===== src/rtl/coeff_loader.sv =====
// coeff_loader
//
// Takes a biquad coefficient set (b0, b1, b2, a1, a2) in IEEE-754 double form,
// converts it to signed Q(W-FRAC).FRAC fixed point one coefficient per cycle
// through a single shared converter, and holds the result in a shadow bank.
// The shadow bank becomes the active set only on a filter sample boundary, so
// the filter never sees a partially updated set.
//
// Parameters
//   W     fixed-point coefficient width
//   FRAC  number of fractional bits
//
// Ports
//   clk_fast               sole clock, rising edge
//   rst                    synchronous active-high reset
//   b0, b1, b2, a1, a2     double-precision coefficient set
//   done                   coefficient set valid this cycle
//   sample_tick            filter sample boundary
//   c_b0 .. c_a2           active fixed-point coefficients (registered)
//   busy                   high whenever the loader is not idle
//   swapped                one-cycle pulse when a new active set appears
//   sat_flag               active set contained a saturated/NaN/Inf input
//   overrun                one-cycle pulse, cycle after a dropped done

module coeff_loader #(
    parameter int W    = 32,
    parameter int FRAC = 30
) (
    input  logic         clk_fast,
    input  logic         rst,
    input  logic [63:0]  b0,
    input  logic [63:0]  b1,
    input  logic [63:0]  b2,
    input  logic [63:0]  a1,
    input  logic [63:0]  a2,
    input  logic         done,
    input  logic         sample_tick,
    output logic [W-1:0] c_b0,
    output logic [W-1:0] c_b1,
    output logic [W-1:0] c_b2,
    output logic [W-1:0] c_a1,
    output logic [W-1:0] c_a2,
    output logic         busy,
    output logic         swapped,
    output logic         sat_flag,
    output logic         overrun
);

    typedef enum logic [1:0] {
        IDLE = 2'd0,
        CONV = 2'd1,
        PEND = 2'd2
    } state_t;

    // Working width of the converter: wide enough to hold the 53-bit
    // significand plus any left shift that still fits below saturation.
    localparam int EW = W + 54;

    localparam logic [EW-1:0] HALF  = {{(EW-1){1'b0}}, 1'b1} << (W-1);
    localparam logic [W-1:0]  QMAX  = {1'b0, {(W-1){1'b1}}};
    localparam logic [W-1:0]  QMIN  = {1'b1, {(W-1){1'b0}}};
    localparam logic [W-1:0]  Q_ONE = {{(W-1){1'b0}}, 1'b1} << FRAC;

    state_t state;
    state_t state_next;

    logic [63:0]  cap [5];
    logic [W-1:0] shadow [5];
    logic         shadow_sat;
    logic [2:0]   idx;

    logic         accept;
    logic         swap;

    logic [63:0]  conv_in;
    logic [10:0]  conv_exp;
    logic         conv_sign;
    int           conv_pos;
    logic [EW-1:0] conv_ext;
    logic [EW-1:0] conv_tmp;
    logic [EW-1:0] conv_mag;
    logic [EW-1:0] conv_neg;
    logic [W-1:0] conv_out;
    logic         conv_sat;

    // A new set can be taken whenever no conversion is in flight; a pending
    // set is simply overwritten (latest wins). Swap happens only from PEND.
    assign accept = done && ((state == IDLE) || (state == PEND));
    assign swap   = sample_tick && (state == PEND);

    always_ff @(posedge clk_fast) begin
        if (rst) begin
            state <= IDLE;
        end else begin
            state <= state_next;
        end
    end

    always_comb begin
        state_next = state;
        case (state)
            IDLE: begin
                if (done) begin
                    state_next = CONV;
                end
            end
            CONV: begin
                if (idx == 3'd4) begin
                    state_next = PEND;
                end
            end
            PEND: begin
                if (done) begin
                    state_next = CONV;
                end else if (sample_tick) begin
                    state_next = IDLE;
                end
            end
            default: state_next = IDLE;
        endcase
    end

    always_comb begin
        busy = (state != IDLE);
    end

    assign conv_in = cap[idx];

    // Double -> fixed conversion. conv_pos is the bit position the implicit
    // leading one lands on after scaling by 2^FRAC. Below -1 the value is
    // under 0.5 and rounds to zero; at or above W it is certainly out of range.
    // For the right-shift case we shift one bit short so the last bit shifted
    // out is available as the half-LSB round bit (half away from zero on the
    // magnitude, sign applied afterwards).
    always_comb begin
        conv_exp  = conv_in[62:52];
        conv_sign = conv_in[63];
        conv_ext  = {{(EW-53){1'b0}}, 1'b1, conv_in[51:0]};
        conv_pos  = int'(conv_exp) - 1023 + FRAC;
        conv_tmp  = '0;
        conv_mag  = '0;
        conv_neg  = '0;
        conv_out  = '0;
        conv_sat  = 1'b0;

        if (conv_exp == 11'h7FF) begin
            conv_sat = 1'b1;
            if (conv_in[51:0] == 52'd0) begin
                conv_out = conv_sign ? QMIN : QMAX;
            end
        end else if (conv_exp != 11'd0) begin
            if (conv_pos >= W) begin
                conv_sat = 1'b1;
                conv_out = conv_sign ? QMIN : QMAX;
            end else if (conv_pos >= -1) begin
                if (conv_pos >= 52) begin
                    conv_mag = conv_ext << (conv_pos - 52);
                end else begin
                    conv_tmp = conv_ext >> (51 - conv_pos);
                    conv_mag = (conv_tmp >> 1) + {{(EW-1){1'b0}}, conv_tmp[0]};
                end

                // -2^(W-1) is representable exactly, +2^(W-1) is not.
                if (!conv_sign && (conv_mag >= HALF)) begin
                    conv_sat = 1'b1;
                    conv_out = QMAX;
                end else if (conv_sign && (conv_mag > HALF)) begin
                    conv_sat = 1'b1;
                    conv_out = QMIN;
                end else begin
                    conv_neg = -conv_mag;
                    conv_out = conv_sign ? conv_neg[W-1:0] : conv_mag[W-1:0];
                end
            end
        end
    end

    // Capture, shadow bank fill and active-bank swap. On a simultaneous
    // swap + accept the active bank takes the old shadow contents while the
    // capture registers load the new set, so both happen in one edge.
    always_ff @(posedge clk_fast) begin
        if (rst) begin
            for (int i = 0; i < 5; i++) begin
                cap[i]    <= '0;
                shadow[i] <= '0;
            end
            shadow_sat <= 1'b0;
            idx        <= '0;
            c_b0       <= Q_ONE;
            c_b1       <= '0;
            c_b2       <= '0;
            c_a1       <= '0;
            c_a2       <= '0;
            swapped    <= 1'b0;
            sat_flag   <= 1'b0;
            overrun    <= 1'b0;
        end else begin
            swapped <= swap;
            overrun <= done && (state == CONV);

            if (swap) begin
                c_b0     <= shadow[0];
                c_b1     <= shadow[1];
                c_b2     <= shadow[2];
                c_a1     <= shadow[3];
                c_a2     <= shadow[4];
                sat_flag <= shadow_sat;
            end

            if (accept) begin
                cap[0]     <= b0;
                cap[1]     <= b1;
                cap[2]     <= b2;
                cap[3]     <= a1;
                cap[4]     <= a2;
                idx        <= '0;
                shadow_sat <= 1'b0;
            end else if (state == CONV) begin
                shadow[idx] <= conv_out;
                shadow_sat  <= shadow_sat | conv_sat;
                idx         <= idx + 3'd1;
            end
        end
    end

endmodule

===== config.mk =====
export PLATFORM = ihp-sg13g2
export DESIGN_NAME = coeff_loader
export DESIGN_NICKNAME = d
export VERILOG_FILES = /design/src/rtl/coeff_loader.sv
export SDC_FILE = /design/constraint.sdc
export NUM_CORES = 2
export LEC_CHECK = 0
export BUFFER_PORTS_ARGS = -buffer_cell sg13g2_buf_2
export CORE_MARGIN = 24
export CORE_UTILIZATION = 40
export DETAILED_ROUTE_END_ITERATION = 10
export PLACE_DENSITY = 0.64
export SYNTH_ARGS = -nofsm -noshare
export SYNTH_HDL_FRONTEND = slang
export SYNTH_SLANG_ARGS = --single-unit

===== constraint.sdc =====
create_clock -name clk_fast -period 3.75 [get_ports clk_fast]
set_input_delay 0.5625 -clock clk_fast [delete_from_list [all_inputs] [get_ports clk_fast]]
set_output_delay 0.5625 -clock clk_fast [all_outputs]
set_load 0.05 [all_outputs]

==> impl_metrics.ini <==
[worst_setup_path]
path_class = reg2reg
cp_max_fo = 8
worstPathRequired_ps = 3980
endpoint_kind = register
slowest_delay_ps = 260
startpoint_type = register
cp_slowest_cell = a221oi_1
arrival_ps = 4450

[yosys]
synth_seq_cells = 652
yosys_warnings = 4
synth.avg_cell_area_um2 = 16.0
netlist_instances = 4366
synth.area.top_cells = dfrbpq_1, a22oi_1, mux2_1
ys_seq_area_frac = 0.459
synth_area_leader_cell = dfrbpq_1
synth.distinct_cells = 39
syn_area_um2 = 69700
synth_top_area_frac = 0.459

[detailed_routing]
drc = 0
route.metal3.wl_mm = 94.6
drtIter0Drc = 3050
routed-wl-metal4_mm = 14.4
vias = 40500
ant_nets = 0
routed_wl_mm = 212
detail_route.wl_per_cell_um = 31.4
routed_via_density = 6.00
first_pass_iters = 5
wirelength_metal2_mm = 102

[placed_design]
place_hpwl_mm = 175
place_ws_ps = -767
port_buffers = 487
gp_congestion = 0.636

[grt]
track_usage = 0.122
metal4_usage = 0.00715
grt.busiest_layer = Metal2
grt_first_pass_wirelength_mm = 303
grt_remaining_overflow = 0
grt_pass1_vias = 39600
antenna_found_initial = 0
grt_start_max_net_pins = 17
grtUsagemetal2 = 0.290
gr-usage-metal3 = 0.200

[cts]
ctsHoldBuffers = 0
cts_buffers = 99
cts_tree = done
cts_max_level = 4
path_clk_slew_ps = 30
clock_latency_ps = 380
clockBufferDepth = 3
cts.sinks = 652
cts_root_buffer = buf_16

[timing]
max-slew-margin-rel = 0.779
min_period_over_period = 1.13
worst_slack_ps = -478
max_freq_ghz = 0.237
post-route-min-period_ps = 4230
tightest_slew_ps = 554
hold_viol_final = 0
setup_viol = 161
clock_skew_ps = 38.4
maxSlewViolCount = 0
hold-worst-slack_ps = 281
drv_fanout = 1
rsz0062_at_grt = yes

[power_and_ir_drop]
p_switching_mw = 4.31
ir_drop_v = 0.00427
clkPwrFrac = 0.325
p_int_mw = 15.9
cellLeakagePower_nw = 5420
power.total_mw = 20.2
switching_share = 0.214
power.density_nw_per_um2 = 213
p_seq_frac = 0.491
p_comb_frac = 0.184

[finish]
antenna_cells = 0
final_common_cell = buf_1
final_cell_mix = buf_1, buf_2, tiehi
finalNetCount = 7052
drive_gt1_frac = 0.167
nFillCells = 9567
area_growth_pct = 36.0
finish.utilization = 0.551

[floorplan]
tapCellCount = 0
coreArea_um2 = 172000
die_w_um = 465
dieArea_um2 = 217000
die_h_um = 465
rows = 109
start_util = 0.405
pin_count = 488

[job]
maxCapViolations = 0

[worst_hold_path]
hp-class = reg2reg

[status]
violations = fanout limit, setup timing
status = complete, but fails checks
==> cell families (layout without fill, tap and decap cells) <==
| group | Yosys count | count (layout) | share of synthesized area |
|---|---|---|---|
| AOI/OAI and AO/OA | 1288 | 1288 | 0.189 |
| xor gates and xnor gates | 48 | 48 | 0.0100 |
| buffers and inverters | 872 | 2597 | 0.106 |
| DFF | 652 | 652 | 0.459 |
| muxes | 288 | 288 | 0.0870 |
| other | 1 | 652 | 0.000104 |
| and+or+nand+nor | 1217 | 1217 | 0.149 |
==> final cells by class <==
class | instances | area, µm² | share of cell area
Clock inverter | 2 | 14.5 | 0.000153
Tie cell | 652 | 4730 | 0.0499
Clock buffer | 113 | 5130 | 0.0541
Sequential cell | 652 | 31900 | 0.337
Timing Repair Buffer | 2149 | 20400 | 0.216
Multi-Input combinational cell | 2841 | 30700 | 0.324
Inverter | 333 | 1810 | 0.0191
==> final timing paths <==
path / slack [ps] / to / depth (start not counted) / start
max: -480 / shadow[0][22] / 27 / register
min: 280 / c_b1[18] / 2 / shadow[1][18]
max reg2reg: -480 / shadow[0][22] / 27 / register
min reg2reg: 280 / c_b1[18] / 2 / shadow[1][18]
==> synth_stat cells <==
cell type	count
nor4_2	6
buf_1	322
a21oi_1	429
nor3_2	6
inv_1	332
a21o_1	48
mux2_1	246
nand3_1	109
o21ai_1	279
a22oi_1	442
and3_1	11
buf_4	68
mux4_1	42
a21oi_2	4
dfrbpq_1	652
and3_2	2
nand4_1	60
nand2b_1	30
and4_1	22
nand3b_1	10
nor4_1	39
buf_8	41
nor2_1	177
inv_2	1
or4_1	8
or3_1	17
a221oi_1	86
nand2_2	3
nor2_2	4
nor3_1	63
nand2_1	516
and2_1	81
tiehi	1
nor2b_1	22
buf_2	99
buf_16	9
xor2_1	21
xnor2_1	27
or2_1	31
==> state kept, by name (all words and copies together) (netlist names), named ones only <==
register    count
c_a1           32
shadow_sat      1
c_a2           32
swapped         1
overrun         1
sat_flag        1
c_b0           32
idx             3
shadow        160
cap           320
c_b2           32
state           2
c_b1           32
==> power groups by stage <==
stage	Combinational (mW)	Sequential, mW	Clock (mW)
final	3.71	9.90	6.55
after CTS	3.46	9.90	6.59
after floorplan	1.92	9.91	0
after global placement	3.29	9.97	0
after detailed placement	3.32	9.97	0
after global routing	3.96	9.92	6.83
==> stage by stage <==
stage	TNS (ps)	area, µm²	cells
detailed placement	-108940	86500	6411
global placement	-84740	86500	6407
finish	-64400	94800	6742
floorplan	0	74400	5017
global route	-85290	94800	6742
CTS	-53240	93600	6660
==> routing by layer <==
metal,vias to the layer above,share of wire
Metal2,18700,0.48
Metal3,1756,0.45
Metal1,20000,-
Metal4,36,0.068
Metal5,-,0.0014
==> repair_timing <==
| action | CTS | global route |
|---|---|---|
| hold endpoints to repair | 0 | 0 |
| pin swaps | 123 | 187 |
| endpoints found under the setup margin | 161 | 161 |
| setup buffers | 144 | 95 |
| gates resized for setup | 114 | 105 |
==> worst max-delay path, delay by kind of cell (launching register included) <==
family,cells,cell delay [ps]
flip-flops,1,200
buffers and inverters,10,1110
AND/OR/NAND/NOR,8,1260
multiplexers,2,330
AO/OA/AOI/OAI,7,1210
No activity file was read; power rests on OpenSTA's default activity.
